## config.mk

```make
export PLATFORM = ihp-sg13g2
export DESIGN_NAME = rr_arbiter_wrr_scheduler
export DESIGN_NICKNAME = d
export VERILOG_FILES = /design/src/rtl/rr_arbiter_wrr_scheduler.sv
export SDC_FILE = /design/constraint.sdc
export NUM_CORES = 1
export LEC_CHECK = 0
export BUFFER_PORTS_ARGS = -buffer_cell sg13g2_buf_2
export CORE_ASPECT_RATIO = 1.2
export CORE_MARGIN = 24
export CORE_UTILIZATION = 59
export DETAILED_ROUTE_END_ITERATION = 10
export GPL_TIMING_DRIVEN = 1
export HOLD_SLACK_MARGIN = 0.02
export PLACE_DENSITY = 0.82
export RECOVER_POWER = 25
export SLEW_MARGIN = 5
export SYNTH_ARGS = -nofsm -noshare
export SYNTH_HDL_FRONTEND = slang
export SYNTH_SLANG_ARGS = --single-unit
export TNS_END_PERCENT = 5
```

## constraint.sdc

```tcl
create_clock -name clk -period 2 [get_ports clk]
set_clock_uncertainty 0.1 [all_clocks]
set_input_delay 0.3 -clock clk [delete_from_list [all_inputs] [get_ports clk]]
set_output_delay 0.3 -clock clk [all_outputs]
set_load 0.02 [all_outputs]
```

## src/rtl/rr_arbiter_wrr_scheduler.sv

```systemverilog
// Weighted round-robin scheduler: registered one-hot grant, per-requester runtime quanta.
// Optional per-requester starvation monitor enabled by defining RR_ARB_STARVE_MON_EN.
module rr_arbiter_wrr_scheduler #(
  parameter int unsigned N           = 4,
  parameter int unsigned QW          = 4,
  parameter int unsigned DEF_QUANTUM = 3
`ifdef RR_ARB_STARVE_MON_EN
  ,parameter int unsigned STARVE_LIM = 12
`endif
) (
  input  logic                  clk,
  input  logic                  rst_n,
  input  logic [N-1:0]          req,
  input  logic                  cfg_we,
  input  logic [$clog2(N)-1:0]  cfg_idx,
  input  logic [QW-1:0]         cfg_quantum,
  output logic [N-1:0]          gnt,
  output logic                  gnt_valid,
  output logic [$clog2(N)-1:0]  gnt_id,
  output logic                  slice_last
`ifdef RR_ARB_STARVE_MON_EN
  ,output logic [N-1:0]         starve
`endif
);

  localparam int unsigned IW = $clog2(N);

  typedef enum logic {IDLE, GRANT} state_t;

  state_t          state, state_nxt;
  logic [IW-1:0]   ptr, ptr_nxt;
  logic [QW-1:0]   cnt, cnt_nxt;
  logic [QW-1:0]   qcur, qcur_nxt;
  logic [QW-1:0]   q     [N];
  logic [QW-1:0]   q_nxt [N];
  logic [N-1:0]    gnt_nxt;
  logic [IW-1:0]   gnt_id_nxt;
  logic            gnt_valid_nxt;
  logic            issue;
  logic [IW-1:0]   sel;
  logic            last;

  // First requester at or after start, wrapping modulo N.
  function automatic logic [IW-1:0] pick(input logic [N-1:0] r, input logic [IW-1:0] start);
    logic [IW-1:0] found;
    logic          hit;
    int unsigned   idx;
    found = start;
    hit   = 1'b0;
    for (int unsigned k = 0; k < N; k++) begin
      idx = (32'(start) + k) % N;
      if (!hit && r[IW'(idx)]) begin
        hit   = 1'b1;
        found = IW'(idx);
      end
    end
    return found;
  endfunction

  function automatic logic [IW-1:0] inc_idx(input logic [IW-1:0] i);
    return (32'(i) == N - 1) ? '0 : IW'(i + 1'b1);
  endfunction

  // A programmed quantum of zero still yields a one-cycle slice.
  function automatic logic [QW-1:0] q_eff(input logic [QW-1:0] v);
    return (v == '0) ? QW'(1) : v;
  endfunction

  assign last       = (cnt == qcur - 1'b1);
  assign slice_last = gnt_valid && last;

  always_comb begin
    state_nxt  = state;
    ptr_nxt    = ptr;
    cnt_nxt    = cnt;
    qcur_nxt   = qcur;
    gnt_nxt    = gnt;
    gnt_id_nxt = gnt_id;
    q_nxt      = q;
    issue      = 1'b0;
    sel        = '0;

    for (int unsigned i = 0; i < N; i++) begin
      if (cfg_we && cfg_idx == IW'(i)) q_nxt[i] = cfg_quantum;
    end

    case (state)
      IDLE: begin
        if (|req) begin
          issue = 1'b1;
          sel   = pick(req, ptr);
        end
      end
      GRANT: begin
        // Searching from g+1 lands back on g only when nobody else is waiting.
        if (!req[gnt_id] || last) begin
          if (|req) begin
            issue = 1'b1;
            sel   = pick(req, inc_idx(gnt_id));
          end else begin
            state_nxt  = IDLE;
            gnt_nxt    = '0;
            gnt_id_nxt = '0;
            cnt_nxt    = '0;
          end
        end else begin
          cnt_nxt = cnt + 1'b1;
        end
      end
      default: state_nxt = IDLE;
    endcase

    // Old q value is latched here; a same-cycle write lands only in q_nxt.
    if (issue) begin
      state_nxt    = GRANT;
      gnt_nxt      = '0;
      gnt_nxt[sel] = 1'b1;
      gnt_id_nxt   = sel;
      cnt_nxt      = '0;
      qcur_nxt     = q_eff(q[sel]);
      ptr_nxt      = inc_idx(sel);
    end

    gnt_valid_nxt = |gnt_nxt;
  end

  always_ff @(posedge clk) begin
    if (!rst_n) begin
      state     <= IDLE;
      ptr       <= '0;
      cnt       <= '0;
      qcur      <= QW'(DEF_QUANTUM);
      gnt       <= '0;
      gnt_id    <= '0;
      gnt_valid <= 1'b0;
      for (int unsigned i = 0; i < N; i++) q[i] <= QW'(DEF_QUANTUM);
    end else begin
      state     <= state_nxt;
      ptr       <= ptr_nxt;
      cnt       <= cnt_nxt;
      qcur      <= qcur_nxt;
      gnt       <= gnt_nxt;
      gnt_id    <= gnt_id_nxt;
      gnt_valid <= gnt_valid_nxt;
      q         <= q_nxt;
    end
  end

`ifdef RR_ARB_STARVE_MON_EN
  localparam int unsigned SW = $clog2(STARVE_LIM + 1);

  logic [SW-1:0] wait_cnt [N];
  logic [SW-1:0] wait_nxt [N];
  logic [N-1:0]  starve_nxt;

  // Saturating per-requester wait counters; observation only.
  always_comb begin
    for (int unsigned i = 0; i < N; i++) begin
      wait_nxt[i] = '0;
      if (req[i] && !gnt[i]) begin
        wait_nxt[i] = (wait_cnt[i] == SW'(STARVE_LIM)) ? wait_cnt[i] : wait_cnt[i] + 1'b1;
      end
      starve_nxt[i] = (wait_nxt[i] == SW'(STARVE_LIM));
    end
  end

  always_ff @(posedge clk) begin
    if (!rst_n) begin
      starve <= '0;
      for (int unsigned i = 0; i < N; i++) wait_cnt[i] <= '0;
    end else begin
      starve   <= starve_nxt;
      wait_cnt <= wait_nxt;
    end
  end
`endif

endmodule

```

# Word level (Yosys, flattened, before mapping)
# Cells that the tools add are included.
totals:
  ff_bits: 34
  input_bits: 13
  wordCells: 146
classes:
  addsub: 10
  order_cmp: 12
  eq_ne: 8
  mux: 73
  bitwise: 3
  n_reduce_logical: 29
op_table:
  columns: ["op", "n"]
  rows:
  - ["$mux 1", 36]
  - ["$mux 4", 9]
  - ["$lt 2x3->1 const B", 10]
  - ["$mux 2", 15]
  - ["$bmux 1 s2", 9]
  - ["$logic_and 1x1->1", 12]
  - ["$add 2x1->2 const B", 4]
  - ["$add 2x2->2 const B", 4]
  - ["$bmux 4 s2", 1]
  - ["$eq 2x2->1 const B", 4]
  - ["$reduce_or 4->1", 2]
  - ["$logic_not 1->1", 7]
  - ["$add 4x1->4 const B", 1]
  - ["$eq 4x4->1", 1]
  - ["$logic_not 4->1", 1]
  - ["$ne 2x2->1 const B", 2]
  - ["$pmux 2 s2", 1]
  - ["$reduce_bool 2->1", 2]
  - ["$sub 4x1->4 const B", 1]
  - ["$ge 3x3->1 const B", 1]
  - ["$not 2->3", 1]
  - ["$reduce_and 3->1", 1]
  - ["$demux 1 s2", 1]
  - ["$eq 2x1->1 const B", 1]
  - ["7 further kinds", 8]

# Longest topological paths before layout
# Gate-level depths: netlist of run 1.
depth:
  depth_word: 32
  mapped_depth: 9
  ltp_nobuf: 8

# Least setup slack after synthesis of run 1
# OpenSTA, ideal clock, no wires.
synth_path:
  path_kind: "input -> register"
  start: "input port req[1]"
  end: "register qcur[0]"
  t_arrival_ns: 1.510
  required_time_ns: 1.784
  slack_ns: 0.273
  cell_stages: 9
  path_buffers: 1
  cell_sequence: "buf_4 > mux2_1 > nand2_1 > and2_1 > a21o_2 > a21oi_2 > mux4_1 > nor4_1 > or4_1"
synth_between:
  elab_chain_cells: 30
  word_cells_on_any_way: 73
  cone_classes: "56 x mux; 1 x bitwise; 16 x reduce/logical"
synth_lines:
  columns: ["item", "line", "rtl"]
  rows:
  - ["from (decl)", "13", "input logic [N-1:0] req,"]
  - ["$bmux 1 s2", "52", "if (!hit && r[IW'(idx)]) begin"]
  - ["$mux 1 (implied by the code)", "52", null]
  - ["$mux 1", "52", null]
  - ["$mux 1", "97", "if (|req) begin"]
  - ["$mux 1", "96", "if (!req[gnt_id] || last) begin"]
  - ["$mux 1", "87", "case (state)"]
  - ["$logic_not 1->1", "52", null]
  - ["$logic_and 1x1->1", "52", null]
  - ["[... 13 more ...]", null, null]
  - ["$mux 2", "97", null]
  - ["$mux 2", "96", null]
  - ["$pmux 2 s2", "87", null]
  - ["$not 2->3 (implied by the code)", "120", "qcur_nxt = q_eff(q[sel]);"]
  - ["$bmux 4 s2", "120", null]
  - ["$mux 4 (implied by the code) (2 in a row)", "120", null]
  - ["$logic_not 4->1", "66", "return (v == '0) ? QW'(1) : v;"]
  - ["$mux 4", "66", null]
  - ["to (signal assigned)", "132", "qcur <= QW'(DEF_QUANTUM);"]
  - ["to (signal assigned)", "141", "qcur <= qcur_nxt;"]
  - ["to (decl)", "33", "logic [QW-1:0] qcur, qcur_nxt;"]
# Several ways; a longest one is shown, not always the timed one. The select of a mux whose other input is x is not followed.
# A chain may end at the register's enable or synchronous reset.

# Worst setup path after layout of run 1
layout_path:
  start: "register qcur[0]"
  end: "register qcur[0]"
layout_between:
  elab_chain_cells: 11
  word_cells_on_any_way: 13
  cone_classes: "1 x add/sub; 1 x eq/ne; 8 x mux; 1 x bitwise; 2 x reduce/logical"
layout_lines:
  columns: ["item", "line", "rtl"]
  rows:
  - ["$sub 4x1->4 (*)", "69", "assign last = (cnt == qcur - 1'b1);"]
  - ["$eq 4x4->1 (*)", "69", null]
  - ["$logic_or 1x1->1 (*)", "96", null]
  - ["$mux 2", "96", null]
  - ["$pmux 2 s2", "87", null]
  - ["$not 2->3 (implied by the code)", "120", null]
  - ["$bmux 4 s2", "120", null]
  - ["$mux 4 (implied by the code) (2 in a row)", "120", null]
  - ["$logic_not 4->1", "66", null]
  - ["$mux 4", "66", null]
# Every way passes the cells marked *; elsewhere a longest branch is shown, timed or not. The select of a mux whose other input is x is not followed.

==> summary.md, run 1 <==
| Metric | Value |
|---|---|
| Die height | 133 um |
| TNS Setup | 0 ns |
| Post-Synthesis Mean Instance Area | 15.8 um^2 |
| Antenna violations before repair | 0 |
| DR iter-0 viols | 145 |
| Startpoint Class | register |
| Routed Metal4 length | 152 um |
| Max_cap viols | 0 |
| Setup crit end kind | register |
| Hpwl dp | 4530 um |
| Slew @ Worst Pin | 0.490 ns |
| FP Rows | 21 |
| Setup violators final | 0 |
| Routed wire length per instance | 19.7 um |
| Warnings from Yosys | 1 |
| Clock Latency Late Sink | 0.22 ns |
| Global-route wire length before repair | 10100 um |
| Count of state elements after synthesis | 34 |
| Metal3 Wirelength | 2420 um |
| FMAX | 541 MHz |
| Worst vdd ir | 4.68 mV |
| Relative slew slack | 80.5% |
| CORE AREA | 5600 um^2 |
| Tap Count | 0 |
| Crit path time final | 1.85 ns |
| Remaining DRCs | 0 |
| Slew Limit Fails | 0 |
| Clock sink count | 34 |
| Initial Util | 63.2% |
| Critical path arrival | 1.86 ns |
| Die area | 15800 um^2 |
| Synth area leaders | dfrbpq_1 47%, a21oi_1 4.9%, nand2_1 4.5% |
| Status | finished clean |
| Ys flop type | dfrbpq_1 |
| Global placer's final weighted congestion | 0.492 |
| HP Class | primary input to register |
| CTS tree | done |
| Ratio of cells with drive above 1 in the final layout | 10.5% |
| Crit path launch | qcur[0] |
| Nets | 303 |
| Hold-fix buffers, CTS | 0 |
| Hold path startpoint | cfg_quantum[3] |
| Leak pwr | 0.111 uW |
| FF-to-FF Start | qcur[0] |
| CP required | 2.01 ns |
| Diode count | 0 |
| Top-count cell post-synth | dfrbpq_1 |
| CTS Buf Count | 9 |
| Pre-antenna DRT Iters | 4 |
| Clock Root Buffer | buf_4 |
| CTS H-tree depth | 3 |
| Area grow syn2layout | 16.2% |
| Synth top cells by count | 34 x dfrbpq_1, 22 x nand2_1, 22 x nor2_1, 19 x a21oi_1, 17 x o21ai_1 |
| Critical Path Fanout Max | 7 |
| Vias | 1652 |
| CTS max path bufs | 2 |
| Fin Hold WS | 0.176 ns |
| Fin. Hold Viols | 0 |
| Pwr/cell area | 388 nW/um^2 |
| Post-cts resize count | 0 |
| Crit share post-route | 92.4% |
| Fillers | 270 |
| Clk slew on worst S/H paths | 0.04 ns |
| Total gr overflow | 0 |
| Synth area leader | dfrbpq_1 |
| Netlist Area Pre-Place | 3540 um^2 |
| Wl on Metal2 | 3230 um |
| Post-synth top area share | 47.1% |
| Max-fanout violation count | 0 |
| Syn Inst Count | 224 |
| Yosys cell types | 34 |
| Sequential area share after synthesis | 47.1% |
| Gr usage total | 5.64% |
| Vias in the first global route | 1754 |
| Die Wd | 119 um |
| Largest net degree at the start of global routing | 9 |
| Final ANT Viol Nets | 0 |
| Vias/cell | 5.62 |
| WL final | 5800 um |
| Ports | 21 |
| Port buffer count | 20 |
| Setup bufs post-CTS | 0 |
| RSZ-0062 raised after global routing | no |
| CP Class | register to register |
==> state kept, by name, indices dropped and copies added, names as in the netlist <==
signal and flops:
gnt 4, state 1, q 16, ptr 2, gnt_valid 1, qcur 4
cnt 4, gnt_id 2
==> per-stage QoR <==
| stage | area, um^2 | utilization [%] | std cells | power, uW | setup slack, ns |
|---|---|---|---|---|---|
| after floorplan | 3780 | - | 257 | 1200 | 0.273 |
| after global placement | 3950 | 70.6 | 279 | 1270 | 0.146 |
| after detailed placement | 3950 | 70.6 | 279 | 1270 | 0.0879 |
| after CTS | 4120 | 73.5 | 294 | 1600 | 0.161 |
| after global routing | 4110 | 73.4 | 294 | 1670 | 0.0490 |
| final | 4110 | 73.4 | 294 | 1600 | 0.152 |
==> kinds of logic (layout without fill, tap and decap cells) <==
group,count (synthesis),count (layout),share of synthesized area [%]
flip-flops,34,34,47.1
AND/OR/NAND/NOR,102,102,25.3
multiplexers,10,10,6.82
buffers and inverters,23,60,4.56
other,1,34,0.205
AO/OA/AOI/OAI,49,49,13.9
XOR/XNOR,5,5,2.05
==> cell type report <==
type	count	area, um^2	share of cell area [%]
clock buffers	9	131	3.18
clock inverters	6	32.7	0.795
inverters	15	81.6	1.99
multi-input cells	166	1700	41.5
flip-flops and latches	34	1670	40.5
tie cells	34	247	6.00
repair buffers	30	249	6.05
==> placed cells by master (no fill, tap or decap), types with 2 or more instances in the layout <==
cell type / netlist / layout
a21o_1: 2 / 2
a21oi_1: 19 / 19
a21oi_2: 2 / 2
a221oi_1: 3 / 3
a22oi_1: 5 / 5
and2_1: 8 / 8
buf_1: 2 / 13
buf_2: 4 / 17
buf_4: 2 / 9
dfrbpq_1: 34 / 34
inv_1: 15 / 21
mux2_1: 7 / 7
mux4_1: 3 / 3
nand2_1: 22 / 22
nand2b_1: 11 / 11
nand3_1: 8 / 8
nand3b_1: 2 / 2
nand4_1: 2 / 2
nor2_1: 22 / 22
nor2b_1: 9 / 9
nor3_1: 5 / 5
nor4_1: 4 / 4
o21ai_1: 17 / 17
or2_1: 2 / 2
or4_1: 2 / 2
tiehi: 1 / 34
xnor2_1: 3 / 3
xor2_1: 2 / 2
==> per-layer routing <==
layer | vias up | global-route usage, % | share of wire, %
Metal5 | - | 0 | 0
Metal4 | 0 | 0.297 | 2.6
Metal3 | 21 | 8.00 | 42
Metal2 | 727 | 15.1 | 56
Metal1 | 904 | - | -
==> worst paths after layout <==
path              endpoint  slack (ns)  cells after the start
setup reg to reg   qcur[0]        0.15                      8
hold / removal        q[7]        0.18                      3
setup / recovery   qcur[0]        0.15                      8
hold reg to reg       q[7]        0.21                      2
==> critical path, stage by stage (launching register included) <==
cell      delay [ns]
dfrbpq_1        0.23
or3_1           0.17
nand4_1         0.05
nand3b_1        0.13
a21o_2          0.21
a21oi_2         0.23
mux4_1          0.31
nor4_1          0.17
or4_1           0.13
==> report_power, final <==
part | switching [uW] | internal, uW | total, uW
clock | 162 | 174 | 336
sequential | 30.5 | 959 | 989
combinational | 147 | 124 | 271
total | 339 | 1260 | 1600
No activity file was read; power rests on OpenSTA's default activity.
==> run 2: changes to the inputs <==
- CORE_UTILIZATION: 59 -> 43
- PLACE_DENSITY: 0.82 -> 0.62
- RECOVER_POWER: 25 -> 50
==> run 2 against run 1 <==
Cell count increased by 2.0%. Die area is 22% higher. Hold slack got worse by 0.017 ns. Largest power group unchanged. Maximum frequency increased by 0.51%. Register-to-register slack barely moved. Critical endpoint unchanged. Power rose by 0.16%. Largest cell class unchanged.
==> summary.md, run 2 (synthesis gave the netlist of run 1 again) <==
| Metric | Value |
|---|---|
| Status | finished clean |
| CTS tree | done |
| FMAX | 544 MHz |
| Reg power frac | 61.9% |
| Worst reg2reg path depth | 8 |
| Routed wire length per instance | 20.1 um |
| Clk slew on worst S/H paths | 0.04 ns |
| Clock Latency Late Sink | 0.22 ns |
| Max reg flops | 16 |
| CORE AREA | 7800 um^2 |
| Global-route wire length before repair | 10100 um |
| Ratio of cells with drive above 1 in the final layout | 7.67% |
| Relative slew slack | 80.1% |
| Initial Util | 45.3% |
| Die Wd | 131 um |
| Die height | 147 um |
| Critical path arrival | 1.85 ns |
| Max-fanout violation count | 0 |
| Hold-fix buffers, CTS | 0 |
| HP Class | primary input to register |
| CP Class | register to register |
| TNS Setup | 0 ns |
| Hold path depth | 2 |
| Clock network fraction of total power | 21.2% |
| Commonest cells after routing, fill and taps aside | 34 x dfrbpq_1, 34 x tiehi, 27 x buf_1 |
| Fillers | 484 |
| Worst vdd ir | 3.52 mV |
| Crit path time final | 1.84 ns |
| Slew @ Worst Pin | 0.498 ns |
| Leak pwr | 0.238 uW |
| CP required | 2.01 ns |
| Hpwl dp | 4710 um |
| Die area | 19300 um^2 |
| Fin Hold WS | 0.159 ns |
| Nets | 309 |
| CTS H-tree depth | 3 |
| Total gr overflow | 0 |
| Gr usage total | 4.67% |
| Global placer's final weighted congestion | 0.491 |
| Critical Path Fanout Max | 7 |
| Crit path launch | qcur[0] |
| Biggest register | q |
| Post-cts resize count | 0 |
| Ports | 21 |
| Setup crit end kind | register |
| Vias | 1663 |
| Hold path startpoint | rst_n |
| Crit share post-route | 91.9% |
| Antenna violations before repair | 0 |
| Multi-input logic area | 1700 um^2 |
| Pwr/cell area | 386 nW/um^2 |
| Total power | 1600 uW |
| Area grow syn2layout | 17.0% |
| FF-to-FF Start | qcur[0] |
| Setup bufs post-CTS | 0 |
| Clock Root Buffer | buf_4 |
| Startpoint Class | register |
| CTS Buf Count | 9 |
| Sw power | 344 uW |
| Slew Limit Fails | 0 |
| Remaining DRCs | 0 |
| Cell Int Power | 1250 uW |
| Vias in the first global route | 1657 |
| Final ANT Viol Nets | 0 |
| Port buffer count | 20 |
| Setup violators final | 0 |
| Power share of the combinational group | 16.9% |
| Largest net degree at the start of global routing | 9 |
| Max_cap viols | 0 |
| Sequential cell area | 1670 um^2 |
| Diode count | 0 |
| CTS max path bufs | 2 |
| RSZ-0062 raised after global routing | no |
| Fin. Hold Viols | 0 |
| Clock sink count | 34 |
| DR iter-0 viols | 130 |
| Vias/cell | 5.54 |
| WL final | 6020 um |
| Pre-antenna DRT Iters | 4 |
| Net Sw Frac | 21.5% |
| Tap Count | 0 |
| FP Rows | 25 |
run 2: changes by cell type in the layout (fill, tap and decap cells not counted), sizes merged:
cell and delta:
buf +6
run 2: metrics by stage:
step	setup slack [ns]	util [%]	instance area (um^2)	instances
floorplan	0.273	-	3780	257
global placement	0.113	51.2	4000	285
detailed placement	0.111	51.2	4000	285
CTS	0.144	53.3	4160	300
global route	0.0279	53.0	4140	300
finish	0.161	53.0	4140	300
run 2: routing by layer:
metal / GRT usage (%) / wire length [um]
Metal5: 0 / 0
Metal4: 0 / 107
Metal3: 7.13 / 2620
Metal2: 12.2 / 3300
run 2: final timing paths:
kind,slack (ns),end
setup / recovery,0.16,qcur[0]
hold / removal,0.16,q[9]
setup reg to reg,0.16,qcur[0]
hold reg to reg,0.21,qcur[3]
run 2: worst max-delay path: stages (launching register included):
cell,delay (ns)
dfrbpq_1,0.23
or3_1,0.17
nand4_1,0.05
nand3b_1,0.14
a21o_2,0.21
a21oi_2,0.23
mux4_1,0.31
nor4_1,0.15
or4_1,0.13
run 2: power groups by stage:
stage | clock network [uW] | logic [uW] | registers, uW
2_1_floorplan | 0 | 197 | 1000
3_3_place_gp | 0 | 275 | 999
3_5_place_dp | 0 | 276 | 999
4_1_cts | 353 | 277 | 989
5_1_grt | 389 | 304 | 993
6_report | 340 | 270 | 989
run 2: area by class of cell:
type	count	area share, %
clock inverter	6	0.789
clock buffer	9	3.16
inverter	15	1.97
multi-input combinational	166	41.2
sequential	34	40.2
timing repair buffer	36	6.71
tie	34	5.96
==> run 3: changes to the inputs <==
- GPL_TIMING_DRIVEN: 1 -> 0
==> run 3 against run 2 <==
Non-clock buffer count decreased by 2. Critical endpoint unchanged. Design area increased by 0.13%. Worst setup slack worse by 0.0012 ns. Critical path type unchanged.
==> summary.md, run 3 (synthesis gave the netlist of run 1 again) <==
| Metric | Value |
|---|---|
| Setup crit end kind | register |
| Final worst slack | 0.160 ns |
| Port buffer count | 17 |
| Worst reg2reg path depth | 8 |
| Critical Path Fanout Max | 7 |
| Ratio of cells with drive above 1 in the final layout | 9.40% |
| Routed wire length per instance | 20.3 um |
| Crit path launch | qcur[0] |
| CTS max path bufs | 2 |
| CP top delay family | simple AND/OR/NAND/NOR gates |
| Multi-input logic area | 1700 um^2 |
| Global-route wire length before repair | 10100 um |
| Slew @ Worst Pin | 0.489 ns |
| Fin. Hold Viols | 0 |
| Diode count | 0 |
| Ports | 21 |
| Pwr/cell area | 388 nW/um^2 |
| Crit share post-route | 92.0% |
| Status | finished clean |
| CP required | 2.01 ns |
| Clock sink count | 34 |
| Vias | 1648 |
| CP peak stage delay | 0.31 ns |
| Fillers | 487 |
| Crit path cell chain | or3_1 > nand4_1 > nand3b_1 > a21o_2 > a21oi_2 > mux4_1 > nor4_1 > or4_1 |
| FF-to-FF Start | qcur[0] |
| FMAX | 543 MHz |
| Startpoint Class | register |
| R2r setup slk | 0.16 ns |
| Die height | 147 um |
| RSZ-0062 raised after global routing | no |
| Final ANT Viol Nets | 0 |
| Setup bufs post-CTS | 0 |
| Max-fanout violation count | 0 |
| HP Class | primary input to register |
| Remaining DRCs | 0 |
| Relative slew slack | 80.5% |
| Die area | 19300 um^2 |
| CORE AREA | 7800 um^2 |
| DR iter-0 viols | 174 |
| FP Rows | 25 |
| Vias in the first global route | 1708 |
| Max reg flops | 16 |
| Hpwl dp | 4630 um |
| Antenna violations before repair | 0 |
| Area grow syn2layout | 17.1% |
| Nets | 307 |
| Max_cap viols | 0 |
| Total gr overflow | 0 |
| Clock Latency Late Sink | 0.23 ns |
| Setup violators final | 0 |
| Clock Root Buffer | buf_4 |
| Initial Util | 45.3% |
| Placement Cell Area | 4000 um^2 |
| Gr usage total | 4.66% |
| Leak pwr | 0.237 uW |
| Sequential cell area | 1670 um^2 |
| Critical path arrival | 1.85 ns |
| Crit path time final | 1.84 ns |
| Pre-CTS setup slack | -0.100 ns |
| Clk slew on worst S/H paths | 0.04 ns |
| Critical R2R Capture | qcur[0] |
| CP endpoint | qcur[0] |
| Die Wd | 131 um |
| Biggest register | q |
| Tap Count | 0 |
| Commonest cells after routing, fill and taps aside | 34 x dfrbpq_1, 34 x tiehi, 22 x nand2_1, 22 x nor2_1, 21 x inv_1 |
| Largest net degree at the start of global routing | 9 |
| Slew Limit Fails | 0 |
| Pre-antenna DRT Iters | 4 |
| Worst vdd ir | 2.15 mV |
| CTS tree | done |
| WL final | 6040 um |
| Final instance area | 4140 um^2 |
| Global placer's final weighted congestion | 0.489 |
| Vias/cell | 5.53 |
| CTS Buf Count | 9 |
| Fin Hold WS | 0.166 ns |
| TNS Setup | 0 ns |
| CTS H-tree depth | 3 |
| Critical path depth | 8 |
| Buf+Inv Stages, Crit Path | 0 |
| Util after Layout | 53.1% |
| CP max stage cell | mux4_1 |
| CP Class | register to register |
## run 3: changes by cell type in the layout (fill, tap and decap cells not counted)
cell / previous run / this run
buf_1: 27 / 20
buf_2: 9 / 12
buf_4: 9 / 11
## run 3: layout make-up
cell class | count | area share (%)
Buffer | 8 | 1.88
Clock buffer | 9 | 3.15
Clock inverter | 6 | 0.788
Inverter | 15 | 1.97
Multi-Input combinational cell | 166 | 41.1
Sequential cell | 34 | 40.2
Tie cell | 34 | 5.95
Timing Repair Buffer | 26 | 4.95
## run 3: worst min-delay path by stage
stage                         startpoint    end  cells after the start
after floorplan                     q[6]   q[6]                      2
after global placement             q[15]  q[15]                      2
after detailed placement           q[15]  q[15]                      2
after CTS                 cfg_quantum[3]  q[15]                      3
after global routing      cfg_quantum[3]  q[15]                      3
final                     cfg_quantum[3]  q[15]                      3
## run 3: what timing repair did
action	CTS	global route
hold buffers	0	0
gates resized for setup	0	1
endpoints found under the hold margin	0	0
endpoints found under the setup margin	0	1
## run 3: where the power goes
part           internal [uW]  switching (uW)
logic                    126             151
registers                959            29.7
clock network            174             169
total                   1260             350
## run 3: tightest hold or removal path, cell delays in order
cell and delay [ns]:
buf_2 0.07, nand2_1 0.03, a21oi_1 0.05
## run 3: stage by stage
stage | std cells | total power, uW
floorplan | 257 | 1200
global placement | 274 | 1270
detailed placement | 283 | 1280
CTS | 298 | 1620
global route | 298 | 1690
finish | 298 | 1610
## run 3: metal layers
metal / global-route usage, % / share of wire (%) / wire length [um] / vias to the layer above
Metal4: 0 / 0.58 / 35 / 0
Metal5: 0 / 0 / 0 / -
Metal2: 12.2 / 56 / 3410 / 721
Metal1: - / - / - / 913
Metal3: 7.04 / 43 / 2590 / 14
